<file path="src/rtl/palette_pkg.sv">
// Shared types and constants for the palette lookup arbiter.
// Colour RAM geometry, transparency rule, FSM states and the response record.
package palette_pkg;
   localparam int N_PAL    = 4;
   localparam int IDX_W    = 4;
   localparam int COLOR_W  = 24;
   localparam int RSP_ID_W = 2;

   localparam logic [IDX_W-1:0]   TRANSPARENT_IDX   = '0;
   localparam logic [COLOR_W-1:0] TRANSPARENT_COLOR = 24'h000000;

   typedef enum logic {
      INIT = 1'b0,
      RUN  = 1'b1
   } state_t;

   typedef struct packed {
      logic [RSP_ID_W-1:0] id;
      logic [COLOR_W-1:0]  color;
      logic                transp;
   } rsp_t;
endpackage

</file>
<file path="src/rtl/palette_lookup_arbiter_rr_arbiter.sv">
// Round-robin arbiter: grants the first request at or after ptr; combinational.
// No backpressure; en=0 suppresses all grants and holds the pointer.
module rr_arbiter #(
   parameter int N = 4
) (
   input  logic [N-1:0]         req,
   input  logic                 en,
   input  logic [$clog2(N)-1:0] ptr,
   output logic [N-1:0]         gnt,
   output logic [$clog2(N)-1:0] ptr_nxt
);
   localparam int PW = $clog2(N);

   int j;

   always_comb begin
      gnt     = '0;
      ptr_nxt = ptr;
      j       = 0;
      if (en) begin
         for (int i = 0; i < N; i++) begin
            j = (int'(ptr) + i) % N;
            if (gnt == '0 && req[j]) begin
               gnt[j]  = 1'b1;
               ptr_nxt = PW'((j + 1) % N);
            end
         end
      end
   end
endmodule

</file>
<file path="src/rtl/palette_lookup_arbiter.sv">
// Shared palette RAM with round-robin lookup arbitration; response latency 2 cycles.
// No response backpressure; cfg writes take priority and block grants for that cycle.
module palette_lookup_arbiter #(
   parameter int N_REQ   = 4,
   parameter int N_PAL   = 4,
   parameter int IDX_W   = 4,
   parameter int COLOR_W = 24
) (
   input  logic                           i_clk,
   input  logic                           i_rst,
   input  logic [N_REQ-1:0]               i_req,
   input  logic [N_REQ*$clog2(N_PAL)-1:0] i_pal,
   input  logic [N_REQ*IDX_W-1:0]         i_idx,
   output logic [N_REQ-1:0]               o_gnt,
   output logic                           o_ready,
   output logic                           o_rsp_valid,
   output logic [$clog2(N_REQ)-1:0]       o_rsp_id,
   output logic [COLOR_W-1:0]             o_rsp_color,
   output logic                           o_rsp_transp,
   input  logic                           i_cfg_we,
   input  logic [$clog2(N_PAL)-1:0]       i_cfg_pal,
   input  logic [IDX_W-1:0]               i_cfg_idx,
   input  logic [COLOR_W-1:0]             i_cfg_color,
   output logic                           o_cfg_ack
);
   import palette_pkg::*;

   localparam int PAL_W  = $clog2(N_PAL);
   localparam int ID_W   = $clog2(N_REQ);
   localparam int ADDR_W = PAL_W + IDX_W;
   localparam int DEPTH  = N_PAL * (1 << IDX_W);

   state_t              state_q, state_d;
   logic [ADDR_W-1:0]   init_cnt_q, init_cnt_d;
   logic                ram_we;
   logic [ADDR_W-1:0]   ram_waddr;
   logic [COLOR_W-1:0]  ram_wdata;
   logic [COLOR_W-1:0]  ram [DEPTH];
   logic [COLOR_W-1:0]  rd_q;

   logic                arb_en;
   logic [N_REQ-1:0]    gnt;
   logic [ID_W-1:0]     ptr_q, ptr_nxt;
   logic [ID_W-1:0]     gnt_id;
   logic [PAL_W-1:0]    sel_pal;
   logic [IDX_W-1:0]    sel_idx;

   logic                s1_vld, s1_transp, s2_vld, s2_transp, cfg_ack_q;
   logic [ID_W-1:0]     s1_id, s2_id;
   logic [ADDR_W-1:0]   s1_addr;
   rsp_t                rsp;

   rr_arbiter #(.N(N_REQ)) u_arb (
      .req     (i_req),
      .en      (arb_en),
      .ptr     (ptr_q),
      .gnt     (gnt),
      .ptr_nxt (ptr_nxt)
   );

   always_comb begin
      state_d    = state_q;
      init_cnt_d = init_cnt_q;
      ram_we     = 1'b0;
      ram_waddr  = {i_cfg_pal, i_cfg_idx};
      ram_wdata  = i_cfg_color;
      arb_en     = 1'b0;
      case (state_q)
         INIT: begin
            // Sweep every address once, clearing the RAM, before serving lookups.
            ram_we     = 1'b1;
            ram_waddr  = init_cnt_q;
            ram_wdata  = TRANSPARENT_COLOR;
            init_cnt_d = init_cnt_q + 1'b1;
            if (init_cnt_q == ADDR_W'(DEPTH - 1))
               state_d = RUN;
         end
         RUN: begin
            ram_we = i_cfg_we;
            arb_en = !i_cfg_we;
         end
         default: state_d = INIT;
      endcase
   end

   always_comb begin
      gnt_id  = '0;
      sel_pal = '0;
      sel_idx = '0;
      for (int k = 0; k < N_REQ; k++) begin
         if (gnt[k]) begin
            gnt_id  = ID_W'(k);
            sel_pal = i_pal[k*PAL_W +: PAL_W];
            sel_idx = i_idx[k*IDX_W +: IDX_W];
         end
      end
   end

   always_ff @(posedge i_clk or posedge i_rst) begin
      if (i_rst) begin
         state_q    <= INIT;
         init_cnt_q <= '0;
         ptr_q      <= '0;
         s1_vld     <= 1'b0;
         s1_id      <= '0;
         s1_addr    <= '0;
         s1_transp  <= 1'b0;
         s2_vld     <= 1'b0;
         s2_id      <= '0;
         s2_transp  <= 1'b0;
         cfg_ack_q  <= 1'b0;
      end else begin
         state_q    <= state_d;
         init_cnt_q <= init_cnt_d;
         ptr_q      <= ptr_nxt;
         s1_vld     <= |gnt;
         s1_id      <= gnt_id;
         s1_addr    <= {sel_pal, sel_idx};
         s1_transp  <= (sel_idx == TRANSPARENT_IDX);
         s2_vld     <= s1_vld;
         s2_id      <= s1_id;
         s2_transp  <= s1_transp;
         cfg_ack_q  <= (state_q == RUN) && i_cfg_we;
      end
   end

   // Read and write share one edge; the read sees the pre-write contents.
   always_ff @(posedge i_clk) begin
      if (ram_we)
         ram[ram_waddr] <= ram_wdata;
      rd_q <= ram[s1_addr];
   end

   always_comb begin
      rsp.id     = s2_id;
      rsp.transp = s2_vld && s2_transp;
      rsp.color  = (s2_vld && !s2_transp) ? rd_q : TRANSPARENT_COLOR;
   end

   assign o_gnt        = gnt;
   assign o_ready      = (state_q == RUN);
   assign o_rsp_valid  = s2_vld;
   assign o_rsp_id     = rsp.id;
   assign o_rsp_color  = rsp.color;
   assign o_rsp_transp = rsp.transp;
   assign o_cfg_ack    = cfg_ack_q;
endmodule

</file>
<file path="config.mk">
export PLATFORM = ihp-sg13g2
export DESIGN_NAME = palette_lookup_arbiter
export DESIGN_NICKNAME = d
export VERILOG_FILES = /design/src/rtl/palette_pkg.sv /design/src/rtl/palette_lookup_arbiter_rr_arbiter.sv /design/src/rtl/palette_lookup_arbiter.sv
export SDC_FILE = /design/constraint.sdc
export NUM_CORES = 1
export LEC_CHECK = 0
export ABC_CLOCK_PERIOD_IN_PS = 3480
export BUFFER_PORTS_ARGS = -buffer_cell sg13g2_buf_2
export CORE_MARGIN = 20
export CORE_UTILIZATION = 45
export CTS_CLUSTER_SIZE = 4
export DETAILED_ROUTE_END_ITERATION = 8
export GPL_TIMING_DRIVEN = 0
export PLACE_DENSITY_LB_ADDON = 0.12
export SYNTH_ARGS = -nofsm -noshare
export SYNTH_HDL_FRONTEND = slang
export SYNTH_HIERARCHICAL = 1
export SYNTH_SLANG_ARGS = --single-unit
</file>
<file path="constraint.sdc">
create_clock -name i_clk -period 3.48 [get_ports i_clk]
set_clock_uncertainty 0.05 [all_clocks]
set_input_delay 0.174 -clock i_clk [delete_from_list [all_inputs] [get_ports i_clk]]
set_output_delay 0.174 -clock i_clk [all_outputs]
set_load 0.005 [all_outputs]
</file>
<file path="ihp-sg13g2_excerpts/config.mk">
# From ihp-sg13g2/config.mk (excerpt)
# The design's config.mk overrides what is set with ?=.
export DONT_USE_CELLS += \
sg13g2_lgcp_1 \
sg13g2_sighold \
sg13g2_slgcp_1 \
sg13g2_dfrbp_2
export CORE_MARGIN ?= 17.5
export PLACE_DENSITY ?= 0.65
export MIN_ROUTING_LAYER    ?= Metal2
export MAX_ROUTING_LAYER    ?= Metal5
</file>
<file path="ihp-sg13g2_excerpts/tech.lef">
# From ihp-sg13g2/lef/sg13g2_tech.lef (excerpt)
LAYER Metal2
  TYPE ROUTING ;
  DIRECTION VERTICAL ;
  PITCH 0.48 ;
  WIDTH 0.20 ;
END Metal2
LAYER Metal3
  TYPE ROUTING ;
  DIRECTION HORIZONTAL ;
  PITCH 0.42 ;
  WIDTH 0.20 ;
END Metal3
LAYER Metal4
  TYPE ROUTING ;
  DIRECTION VERTICAL ;
  PITCH 0.48 ;
  WIDTH 0.20 ;
END Metal4
LAYER Metal5
  TYPE ROUTING ;
  DIRECTION HORIZONTAL ;
  PITCH 0.42 ;
  WIDTH 0.20 ;
END Metal5
# From ihp-sg13g2/lef/sg13g2_stdcell.lef (excerpt)
SITE CoreSite
  CLASS CORE ;
  SIZE 0.48 BY 3.78 ;
END CoreSite
</file>
<file path="ihp-sg13g2_excerpts/setRC.tcl">
# From ihp-sg13g2/setRC.tcl (excerpt)
# kohm/um and pF/um, for estimates until the routed wires are extracted.
set_layer_rc -layer Metal2 -resistance 2.53519E-03 -capacitance 1.69121E-04
set_layer_rc -layer Metal3 -resistance 1.54329E-03 -capacitance 1.82832E-04
set_layer_rc -layer Metal4 -resistance 6.31424E-04 -capacitance 1.66454E-04
set_layer_rc -layer Metal5 -resistance 6.84051E-04 -capacitance 8.57431E-05
set_wire_rc -signal -resistance 2.07259E-03 -capacitance 1.73072E-04
set_wire_rc -clock -resistance 2.48603E-03 -capacitance 1.44812E-04
</file>
<file path="ihp-sg13g2_excerpts/cells.lib">
/* Parts of the Liberty data used for synthesis and timing (excerpt, values as in the source).
   Cells: for some kinds of gate, the type with the most instances after synthesis (run 1). Some
   cells of the worst setup path after synthesis (run 1) are included. Delay tables are given for
   some arcs of that path, cut to the rows and columns near its slews and loads. Of an arc's
   conditions, only those that set its delay on the path are kept. Everything else is left out. */
/* ihp-sg13g2/lib/sg13g2_stdcell_typ_1p20V_25C.lib */
library (sg13g2_stdcell_typ_1p20V_25C) {
  delay_model : table_lookup;
  capacitive_load_unit (1,pf);
  leakage_power_unit : "1pW";
  time_unit : "1ns";
  voltage_unit : "1V";
  nom_temperature : 25;
  nom_voltage : 1.2;
  operating_conditions (sg13g2_stdcell_typ_1p20V_25C) {
    process : 1;
    temperature : 25;
    voltage : 1.2;
  }
  lu_table_template (TIMING_DELAY_7x7ds1) {
    variable_1 : input_net_transition;
    variable_2 : total_output_net_capacitance;
  }
  cell (sg13g2_a21o_1) {
    area : 12.7008;
    pin (X) {
      direction : "output";
      function : "((A1*A2)+B1)";
      timing () {
        related_pin : "A2";
        timing_sense : positive_unate;
        timing_type : combinational;
        when : "!B1";
        cell_fall (TIMING_DELAY_7x7ds1) {
          index_1 ("0.0186, 0.0966");
          index_2 ("0.001, 0.0234, 0.039");
          values ( \
            "0.100553, 0.165033, 0.201213", \
            "0.131804, 0.196942, 0.23306" \
          );
        }
      }
    }
    pin (A1) {
      direction : "input";
      capacitance : 0.00271758;
    }
    pin (A2) {
      direction : "input";
      capacitance : 0.00280734;
    }
    pin (B1) {
      direction : "input";
      capacitance : 0.00263163;
    }
  }
  cell (sg13g2_and2_1) {
    area : 9.072;
    pin (X) {
      direction : "output";
      function : "(A*B)";
      timing () {
        related_pin : "B";
        timing_sense : positive_unate;
        timing_type : combinational;
        cell_fall (TIMING_DELAY_7x7ds1) {
          index_1 ("0.0186, 0.0966");
          index_2 ("0.001, 0.0234");
          values ( \
            "0.0614448, 0.117965", \
            "0.0973659, 0.155017" \
          );
        }
      }
    }
    pin (A) {
      direction : "input";
      capacitance : 0.00254256;
    }
    pin (B) {
      direction : "input";
      capacitance : 0.00253612;
    }
  }
  cell (sg13g2_buf_16) {
    area : 45.36;
    pin (X) {
      direction : "output";
      function : "A";
      timing () {
        related_pin : "A";
        timing_sense : positive_unate;
        timing_type : combinational;
        cell_rise (TIMING_DELAY_7x7ds1) {
          index_1 ("0.0186, 0.0966");
          index_2 ("0.001, 0.3744");
          values ( \
            "0.0559696, 0.129942", \
            "0.09361, 0.168776" \
          );
        }
      }
    }
    pin (A) {
      direction : "input";
      capacitance : 0.0170499;
    }
  }
  cell (sg13g2_buf_4) {
    area : 14.5152;
    cell_leakage_power : 337.354;
    pin (X) {
      direction : "output";
      function : "A";
    }
    pin (A) {
      direction : "input";
      capacitance : 0.00370215;
    }
  }
  cell (sg13g2_dfrbpq_1) {
    area : 48.9888;
    cell_leakage_power : 510.516;
    pin (Q) {
      direction : "output";
      function : "IQ";
      timing () {
        related_pin : "CLK";
        timing_sense : non_unate;
        timing_type : rising_edge;
        cell_rise (TIMING_DELAY_7x7ds1) {
          index_1 ("0.0186, 0.0966");
          index_2 ("0.001, 0.0234");
          values ( \
            "0.156312, 0.221556", \
            "0.193883, 0.259702" \
          );
        }
      }
    }
    pin (CLK) {
      direction : "input";
      capacitance : 0.00276968;
    }
    pin (D) {
      direction : "input";
      capacitance : 0.00141962;
    }
    pin (RESET_B) {
      direction : "input";
      capacitance : 0.00508666;
    }
    ff (IQ,IQN) {
      clear : "RESET_B'";
      clocked_on : "CLK";
      next_state : "D";
    }
  }
  cell (sg13g2_mux4_1) {
    area : 38.1024;
    cell_leakage_power : 464.975;
    pin (X) {
      direction : "output";
      function : "(A0*(!S0*!S1))+(A1*(S0*!S1))+(A2*(!S0*S1))+(A3*(S0*S1))";
    }
    pin (A0) {
      direction : "input";
      capacitance : 0.0027824;
    }
    pin (A1) {
      direction : "input";
      capacitance : 0.00275974;
    }
    pin (A2) {
      direction : "input";
      capacitance : 0.00278105;
    }
    pin (A3) {
      direction : "input";
      capacitance : 0.00284281;
    }
    pin (S0) {
      direction : "input";
      capacitance : 0.00824878;
    }
    pin (S1) {
      direction : "input";
      capacitance : 0.00501805;
    }
  }
  cell (sg13g2_nand2_1) {
    area : 7.2576;
    cell_leakage_power : 81.2456;
    pin (Y) {
      direction : "output";
      function : "!(A*B)";
    }
    pin (A) {
      direction : "input";
      capacitance : 0.00288593;
    }
    pin (B) {
      direction : "input";
      capacitance : 0.00297812;
    }
  }
  cell (sg13g2_nor4_1) {
    area : 10.8864;
    pin (Y) {
      direction : "output";
      function : "!(A+B+C+D)";
      timing () {
        related_pin : "A";
        timing_sense : negative_unate;
        timing_type : combinational;
        cell_rise (TIMING_DELAY_7x7ds1) {
          index_1 ("0.0186, 0.0966");
          index_2 ("0.001, 0.0234");
          values ( \
            "0.11587, 0.382602", \
            "0.141161, 0.408673" \
          );
        }
      }
    }
    pin (A) {
      direction : "input";
      capacitance : 0.00298675;
    }
    pin (B) {
      direction : "input";
      capacitance : 0.003003;
    }
    pin (C) {
      direction : "input";
      capacitance : 0.00297233;
    }
    pin (D) {
      direction : "input";
      capacitance : 0.00283259;
    }
  }
  cell (sg13g2_o21ai_1) {
    area : 9.072;
    cell_leakage_power : 126.64;
    pin (Y) {
      direction : "output";
      function : "!((A1+A2)*B1)";
    }
    pin (A1) {
      direction : "input";
      capacitance : 0.00337155;
    }
    pin (A2) {
      direction : "input";
      capacitance : 0.0033406;
    }
    pin (B1) {
      direction : "input";
      capacitance : 0.00320963;
    }
  }
}
</file>
# Cells and area after synthesis (run 1), for the excerpt's cell types

Cells by type:

| library cell                  | number | area (µm²) |
|---|---|---|
| dfrbpq_1                      | 1584   | 77598.3 |
| nand2_1                       | 1451   | 10530.8 |
| o21ai_1                       | 1424   | 12918.5 |
| mux4_1                        | 456    | 17374.7 |
| buf_4                         | 222    | 3222.4 |
| and2_1                        | 58     | 526.2 |
| buf_16                        | 25     | 1134.0 |
| a21o_1                        | 13     | 165.1 |
| nor4_1                        | 10     | 108.9 |
| types not in the excerpt (26) | 948    | 12985.0 |
| all cells                     | 6191   | 136563.8 |

# Worst setup path after synthesis (run 1), arc by arc

Ideal clock, no wire load.

Path kind: flip-flop to flip-flop
Launch clock arrival: 0.0000 ns

Arcs:

| library cell | arc      | edges        | slew at the input (ns) | load (pF) | arc delay (ns) |
|---|---|---|---|---|---|
| dfrbpq_1     | CLK -> Q | rise -> rise | 0.0000                 | 0.0137    | 0.1843 |
| buf_8        | A -> X   | rise -> rise | 0.0659                 | 0.0428    | 0.0953 |
| buf_16       | A -> X   | rise -> rise | 0.0365                 | 0.0413    | 0.0726 |
| buf_16       | A -> X   | rise -> rise | 0.0250                 | 0.0358    | 0.0660 |
| buf_4        | A -> X   | rise -> rise | 0.0232                 | 0.0302    | 0.0972 |
| buf_4        | A -> X   | rise -> rise | 0.0470                 | 0.0269    | 0.1073 |
| buf_4        | A -> X   | rise -> rise | 0.0447                 | 0.0294    | 0.1081 |
| inv_1        | A -> Y   | rise -> fall | 0.0470                 | 0.0062    | 0.0414 |
| nor2_1       | A -> Y   | fall -> rise | 0.0306                 | 0.0164    | 0.1367 |
| and2_1       | B -> X   | rise -> rise | 0.1518                 | 0.0033    | 0.1240 |
| o21ai_1      | B1 -> Y  | rise -> fall | 0.0308                 | 0.0028    | 0.0417 |
| a21oi_1      | B1 -> Y  | fall -> rise | 0.0387                 | 0.0073    | 0.0894 |
| buf_1        | A -> X   | rise -> rise | 0.0895                 | 0.0134    | 0.1166 |
| or2_1        | B -> X   | rise -> rise | 0.0656                 | 0.0044    | 0.0828 |
| nor2_1       | B -> Y   | rise -> fall | 0.0316                 | 0.0054    | 0.0364 |
| and2_1       | B -> X   | fall -> fall | 0.0649                 | 0.0022    | 0.0859 |
| buf_1        | A -> X   | fall -> fall | 0.0202                 | 0.0170    | 0.0927 |
| a21o_1       | A2 -> X  | fall -> fall | 0.0610                 | 0.0044    | 0.1275 |
| nor4_1       | A -> Y   | fall -> rise | 0.0321                 | 0.0014    | 0.1251 |

Arrival time: 1.8311 ns
Data required time: 3.2920 ns
Path slack: 1.4609 ns

==> impl_metrics.csv, run 1 <==
group,metric,value,unit
outcome,outcome,"finished with violations",
outcome,failed_checks,"capacitance limit, fanout limit, setup timing",
critical_path,crit_type,"reg -> reg",
die,placementRows,145,
timing,tightest_slew,1.24,ns
clocking,cts-root-buf,"buf_16",
timing,finalSetupViolCount,2,
die,die_area,0.349,mm²
yosys,ys_seq_area_share,56.8,%
timing,tns,-0.0123,ns
critical_path,arrival,3.69,ns
layout,nets,9005,
die,core,0.302,mm²
grt,grt_pass1_wl,654000,µm
layout,drive_gt1_share,13.9,%
die,chipHeight,591,µm
clocking,clockBufferDepth,4,
yosys,ys_types,35,
detailed_routing,dr.pass1.iters,6,
grt,grt_pass1_vias,59100,
critical_path,crit_required,3.68,ns
timing,setup_ws,-0.00948,ns
power_and_ir_drop,peakVddDrop,0.0113,V
detailed_routing,drc_errors,0,
clocking,cts_tree,"built",
critical_path,cp-start-kind,"flop",
layout,syn_to_final_growth,29.6,%
timing,fanout_violations,2,
grt,grt_overflow,0,
layout,nFillCells,14900,
yosys,synthesis.area,0.137,mm²
placed_design,hpwl,407000,µm
grt,grt_usage,18.2,%
detailed_routing,vias_per_cell,6.84,
die,die_w,591,µm
power_and_ir_drop,total_leakage_power,9240,nW
detailed_routing,drt_iter0_markers,5972,
timing,slew-limit-headroom,50.7,%
clocking,cts_sinks,1584,
yosys,synth_top_area_share,56.8,%
timing,hold_viol,0,
placed_design,io_buffers,93,
timing,rsz0062_at_grt,"no",
timing,max_freq,287,MHz
yosys,postSynthCellCount,6191,
yosys,synthTopCellsByArea,"dfrbpq_1, mux4_1, o21ai_1",
layout,final_cell_mix,"dfrbpq_1, tiehi, nand2_1, o21ai_1, buf_1",
placed_design,dp_slack,-1.42,ns
clocking,numCtsBuffers,477,
timing,drv_slew,0,
clocking,clk_pin_slew_worst_paths,0.02,ns
yosys,synth_top_cell_by_area,"dfrbpq_1",
die,initial_core_util,45.3,%
timing,fin_crit,3.49,ns
run,cap_violations,1,
detailed_routing,wl_per_cell,56.7,µm
detailed_routing,routed_wirelength,510000,µm
timing,fin_crit_sh,100,%
grt,antenna_found_initial,15,
clocking,worstSkewPairLatency,0.46,ns
yosys,ys_seq_elements,1584,
power_and_ir_drop,pwr_density_cell,307,mW/mm²
layout,final_common_cell,"dfrbpq_1",
yosys,avgSynthCellArea,22.1,µm²
critical_path,crit_path_end_kind,"flop",
detailed_routing,vias,61500,
die,ios,95,
die,taps,0,
detailed_routing,antenna_left,0,
placed_design,routabilityCongestion,0.533,
grt,grt_max_degree,17,
clocking,cts_max_level,6,
worst_hold_path,hp-class,"reg -> reg",
critical_path,cp_max_fo,8,
yosys,synth_warnings,4,
-- cells in the mapped netlist, drive strengths merged --
master  instances
nor3           10
mux2          198
mux4          456
nand2b         24
buf           739
nand4          36
o21ai        1424
and4            7
inv            12
nand2        1452
tiehi           1
and2           58
nand3          41
or3             2
a21o           13
nor2b           7
a221oi          4
a22oi          17
nor2           49
xnor2           6
nand3b         14
or2             3
nor4           10
dfrbpq       1584
a21oi          22
and3            2
-- path summary, 6_finish.rpt --
check	from	to	slack, ns	depth (start not counted)
max in group asynchronous	i_rst	init_cnt_q[5]$_DFFE_PP0N_	3.13	3
hold reg to reg	s1_id[0]$_DFF_PP0_	o_rsp_id[0]$_DFF_PP0_	0.14	0
setup / recovery	s1_addr[1]$_DFF_PP0_	rd_q[14]$_DFF_P_	-0.009	10
hold / removal	s1_id[0]$_DFF_PP0_	o_rsp_id[0]$_DFF_PP0_	0.14	0
setup reg to reg	s1_addr[1]$_DFF_PP0_	rd_q[14]$_DFF_P_	-0.009	10
min in group asynchronous	i_rst	s1_transp$_DFF_PP0_	0.20	3
-- cell families after synthesis --
group                  count (synthesis)  share of synthesized area, %
buffers and inverters                751                          8.31
other                                  1                       0.00531
multiplexers                         654                          15.4
flip-flops                          1584                          56.8
AO/OA/AOI/OAI                       1480                          9.90
AND/OR/NAND/NOR                     1715                          9.54
XOR/XNOR                               6                        0.0638
-- through the flow --
step | cell area [µm²] | power, W | util [%] | hold slack (ns) | instances
after floorplan | 148000 | 0.0250 | - | 0.134 | 7750
after global placement | 149000 | 0.0251 | 49.3 | 0.134 | 7843
after detailed placement | 153000 | 0.0251 | 50.7 | 0.135 | 8435
after CTS | 177000 | 0.0540 | 58.6 | 0.00503 | 8978
after global routing | 177000 | 0.0549 | 58.6 | 0.0242 | 8978
final | 177000 | 0.0543 | 58.7 | 0.141 | 8992
-- area by class of cell --
type / instances / area, µm² / area share [%]
sequential: 1584 / 77600 / 43.8
multi-input combinational: 3855 / 47600 / 26.9
clock buffer: 513 / 23300 / 13.1
tie: 1560 / 11300 / 6.40
buffer: 739 / 11300 / 6.37
timing repair buffer: 715 / 5760 / 3.25
antenna: 14 / 76.2 / 0.0431
inverter: 12 / 72.6 / 0.0410
-- registers in the layout, summed over array words and instances, names as in the netlist --
name and count:
ram 1536, rd_q 24, init_cnt_q 6, s1_addr 6, o_rsp_id 2, ptr_q 2, s1_id 2, o_cfg_ack 1
o_ready 1, o_rsp_valid 1, s1_transp 1, s1_vld 1, s2_transp 1
-- critical path, cell delays in order, from the launching register on --
cell	delay (ns)
dfrbpq_1	0.17
buf_4	0.19
buf_8	0.15
buf_1	0.47
buf_4	0.28
buf_1	0.73
buf_2	0.30
buf_1	0.27
and2_1	0.15
a21oi_1	0.14
a21oi_1	0.36
-- per-layer routing --
| metal | wire (µm) | vias up | global-route usage (%) |
|---|---|---|---|
| Metal5 | 9650 | - | 0.959 |
| Metal4 | 49900 | 329 | 3.62 |
| Metal3 | 241000 | 3413 | 31.5 |
| Metal2 | 209000 | 30300 | 37.4 |
| Metal1 | - | 27500 | - |
-- where the power goes --
group / total [W] / internal [W] / switching (W)
clock network: 0.0293 / 0.0213 / 0.00799
logic: 0.000286 / 0.0000450 / 0.000240
registers: 0.0247 / 0.0247 / 0.00000110
total: 0.0543 / 0.0461 / 0.00823
-- repair_timing --
action                     CTS  global route
setup buffers                0             0
setup endpoints to repair   35            22
pin swaps                    0             2
hold endpoints to repair    17             0
cloned                       0             0
hold buffers                30             0
gates resized for setup     46            17
Power figures use the tool's default switching activity.
==> run 2: changes to the inputs <==
--- a/config.mk
+++ b/config.mk
@@ -12,6 +12,7 @@
 export CTS_CLUSTER_SIZE = 4
 export DETAILED_ROUTE_END_ITERATION = 8
 export GPL_TIMING_DRIVEN = 0
+export MAX_ROUTING_LAYER = Metal4
 export PLACE_DENSITY_LB_ADDON = 0.12
 export SYNTH_ARGS = -nofsm -noshare
 export SYNTH_HDL_FRONTEND = slang
==> run 2 against run 1 <==
  * The flow finishes with violations (fanout limit, setup timing)
  * Register-to-register slack got worse by 0.02 ns
  * Largest power group unchanged
  * Non-clock buffer count increased by 2
  * Sequential cell count unchanged
  * First-iteration DRC count increased by 17%
  * Sequential power about the same
==> impl_metrics.csv, run 2 (synthesis results as in run 1) <==
group,metric,value,unit
outcome,outcome,"finished with violations",
outcome,failed_checks,"fanout limit, setup timing",
timing,fanout_violations,1,
die,initial_core_util,45.3,%
grt,grt_pass1_wl,661000,µm
layout,reg_top3,"ram (1536), rd_q (24)",
timing,setup_ws,-0.0250,ns
timing,rsz0062_at_grt,"no",
layout,regMostFlops,"ram",
detailed_routing,drc_errors,0,
layout,num_antenna_cells,0,
clocking,cts_tree,"built",
power_and_ir_drop,pwr_density_cell,307,mW/mm²
critical_path,cp-start-kind,"flop",
timing,max_freq,285,MHz
clocking,clk_pin_slew_worst_paths,0.02,ns
worst_hold_path,hp-class,"reg -> reg",
timing,fin_crit,3.50,ns
die,die_area,0.349,mm²
detailed_routing,vias_per_cell,7.00,
timing,tightest_slew,1.16,ns
die,core,0.302,mm²
power_and_ir_drop,peakVddDrop,0.0113,V
detailed_routing,drt_iter0_markers,7017,
detailed_routing,dr.pass1.iters,5,
clocking,cts_max_level,6,
timing,drv_slew,0,
clocking,cts_sinks,1584,
layout,nets,9007,
clocking,clockBufferDepth,4,
clocking,cts-root-buf,"buf_16",
layout,syn_to_final_growth,29.6,%
critical_path,crit_type,"reg -> reg",
detailed_routing,antenna_left,0,
placed_design,routabilityCongestion,0.665,
die,placementRows,145,
layout,final_cell_mix,"dfrbpq_1, tiehi, nand2_1, o21ai_1, buf_1",
layout,final_common_cell,"dfrbpq_1",
detailed_routing,routed_wirelength,511000,µm
timing,finalSetupViolCount,4,
critical_path,arrival,3.70,ns
grt,grt_overflow,0,
grt,grt_pass1_vias,59800,
grt,grt_max_degree,17,
placed_design,hpwl,407000,µm
die,die_w,591,µm
clocking,worstSkewPairLatency,0.47,ns
timing,slew-limit-headroom,53.6,%
critical_path,crit_required,3.68,ns
grt,antenna_found_initial,16,
layout,fin_util,58.6,%
timing,hold_viol,0,
run,cap_violations,0,
timing,fin_crit_sh,101,%
power_and_ir_drop,total_leakage_power,9240,nW
layout,largest_register_ffs,1536,
die,chipHeight,591,µm
critical_path,crit_path_end_kind,"flop",
detailed_routing,wl_per_cell,57.0,µm
timing,tns,-0.0433,ns
clocking,numCtsBuffers,477,
layout,drive_gt1_share,13.9,%
grt,grt_usage,25.1,%
placed_design,io_buffers,93,
die,ios,95,
die,taps,0,
detailed_routing,vias,62800,
critical_path,cp_max_fo,8,
-- run 2: changes by cell type in the layout (fill, tap and decap cells not counted) --
cell       previous run  this run
antennanp            14         0
a21oi_1              22        21
a21oi_2               0         1
buf_2               285       286
buf_8               189       190
nand2b_1             24        23
nand2b_2              0         1
-- run 2: final cells by class --
cell class | count | area, µm²
Clock buffer | 513 | 23300
Timing Repair Buffer | 717 | 5790
Inverter | 12 | 72.6
Tie cell | 1560 | 11300
Buffer | 739 | 11300
Multi-Input combinational cell | 3855 | 47600
Sequential cell | 1584 | 77600
Fill cell | 14900 | 125000
-- run 2: stage by stage --
stage / hold slack (ns) / cells / setup slack [ns] / total power (W) / area, µm²
6_report: 0.140 / 8980 / -0.0250 / 0.0543 / 177000
5_1_grt: 0.0236 / 8980 / 0.00157 / 0.0549 / 177000
4_1_cts: 0.00503 / 8978 / 0.00624 / 0.0540 / 177000
3_5_place_dp: 0.135 / 8435 / -1.42 / 0.0251 / 153000
3_3_place_gp: 0.134 / 7843 / 0.773 / 0.0251 / 149000
2_1_floorplan: 0.134 / 7750 / 1.46 / 0.0250 / 148000
-- run 2: power breakdown --
group / switching (W) / total, W / internal (W)
sequential: 0.00000110 / 0.0247 / 0.0247
clock: 0.00802 / 0.0294 / 0.0213
combinational: 0.000239 / 0.000285 / 0.0000449
total: 0.00826 / 0.0543 / 0.0461
-- run 2: routing by layer --
layer   vias to the layer above  share of wire, %  routed length [µm]  track usage, %
Metal1                    27500                 -                   -               -
Metal2                    31700                42              217000            39.8
Metal3                     3649                49              252000            32.5
Metal4                        0               8.4               43100            1.35
Metal5                        -                 0                   0               -
-- run 2: worst paths after layout --
path	startpoint	to	slack, ns	depth (start not counted)
max in group asynchronous	i_rst	init_cnt_q[5]$_DFFE_PP0N_	3.11	3
worst min-delay path	s1_id[0]$_DFF_PP0_	o_rsp_id[0]$_DFF_PP0_	0.14	0
worst max register to register	s1_addr[2]$_DFF_PP0_	rd_q[15]$_DFF_P_	-0.02	10
worst max-delay path	s1_addr[2]$_DFF_PP0_	rd_q[15]$_DFF_P_	-0.02	10
min in group asynchronous	i_rst	s1_vld$_DFF_PP0_	0.20	3
worst min register to register	s1_id[0]$_DFF_PP0_	o_rsp_id[0]$_DFF_PP0_	0.14	0
-- run 2: critical path, stage by stage, from the launching register on --
cell and delay (ns):
dfrbpq_1 0.18, buf_8 0.09, buf_4 0.15, buf_4 0.21, buf_2 0.48, buf_4 0.34, buf_1 0.60, mux4_1 0.30
mux4_1 0.21, a22oi_1 0.30, nand2b_1 0.35
-- run 2: repair_timing --
item / CTS / global route
setup buffers: 0 / 2
hold buffers: 30 / 0
endpoints found under the setup margin: 35 / 25
resized for setup: 46 / 19
pin swaps: 0 / 4
hold endpoints to repair: 17 / 0
cloned: 0 / 0
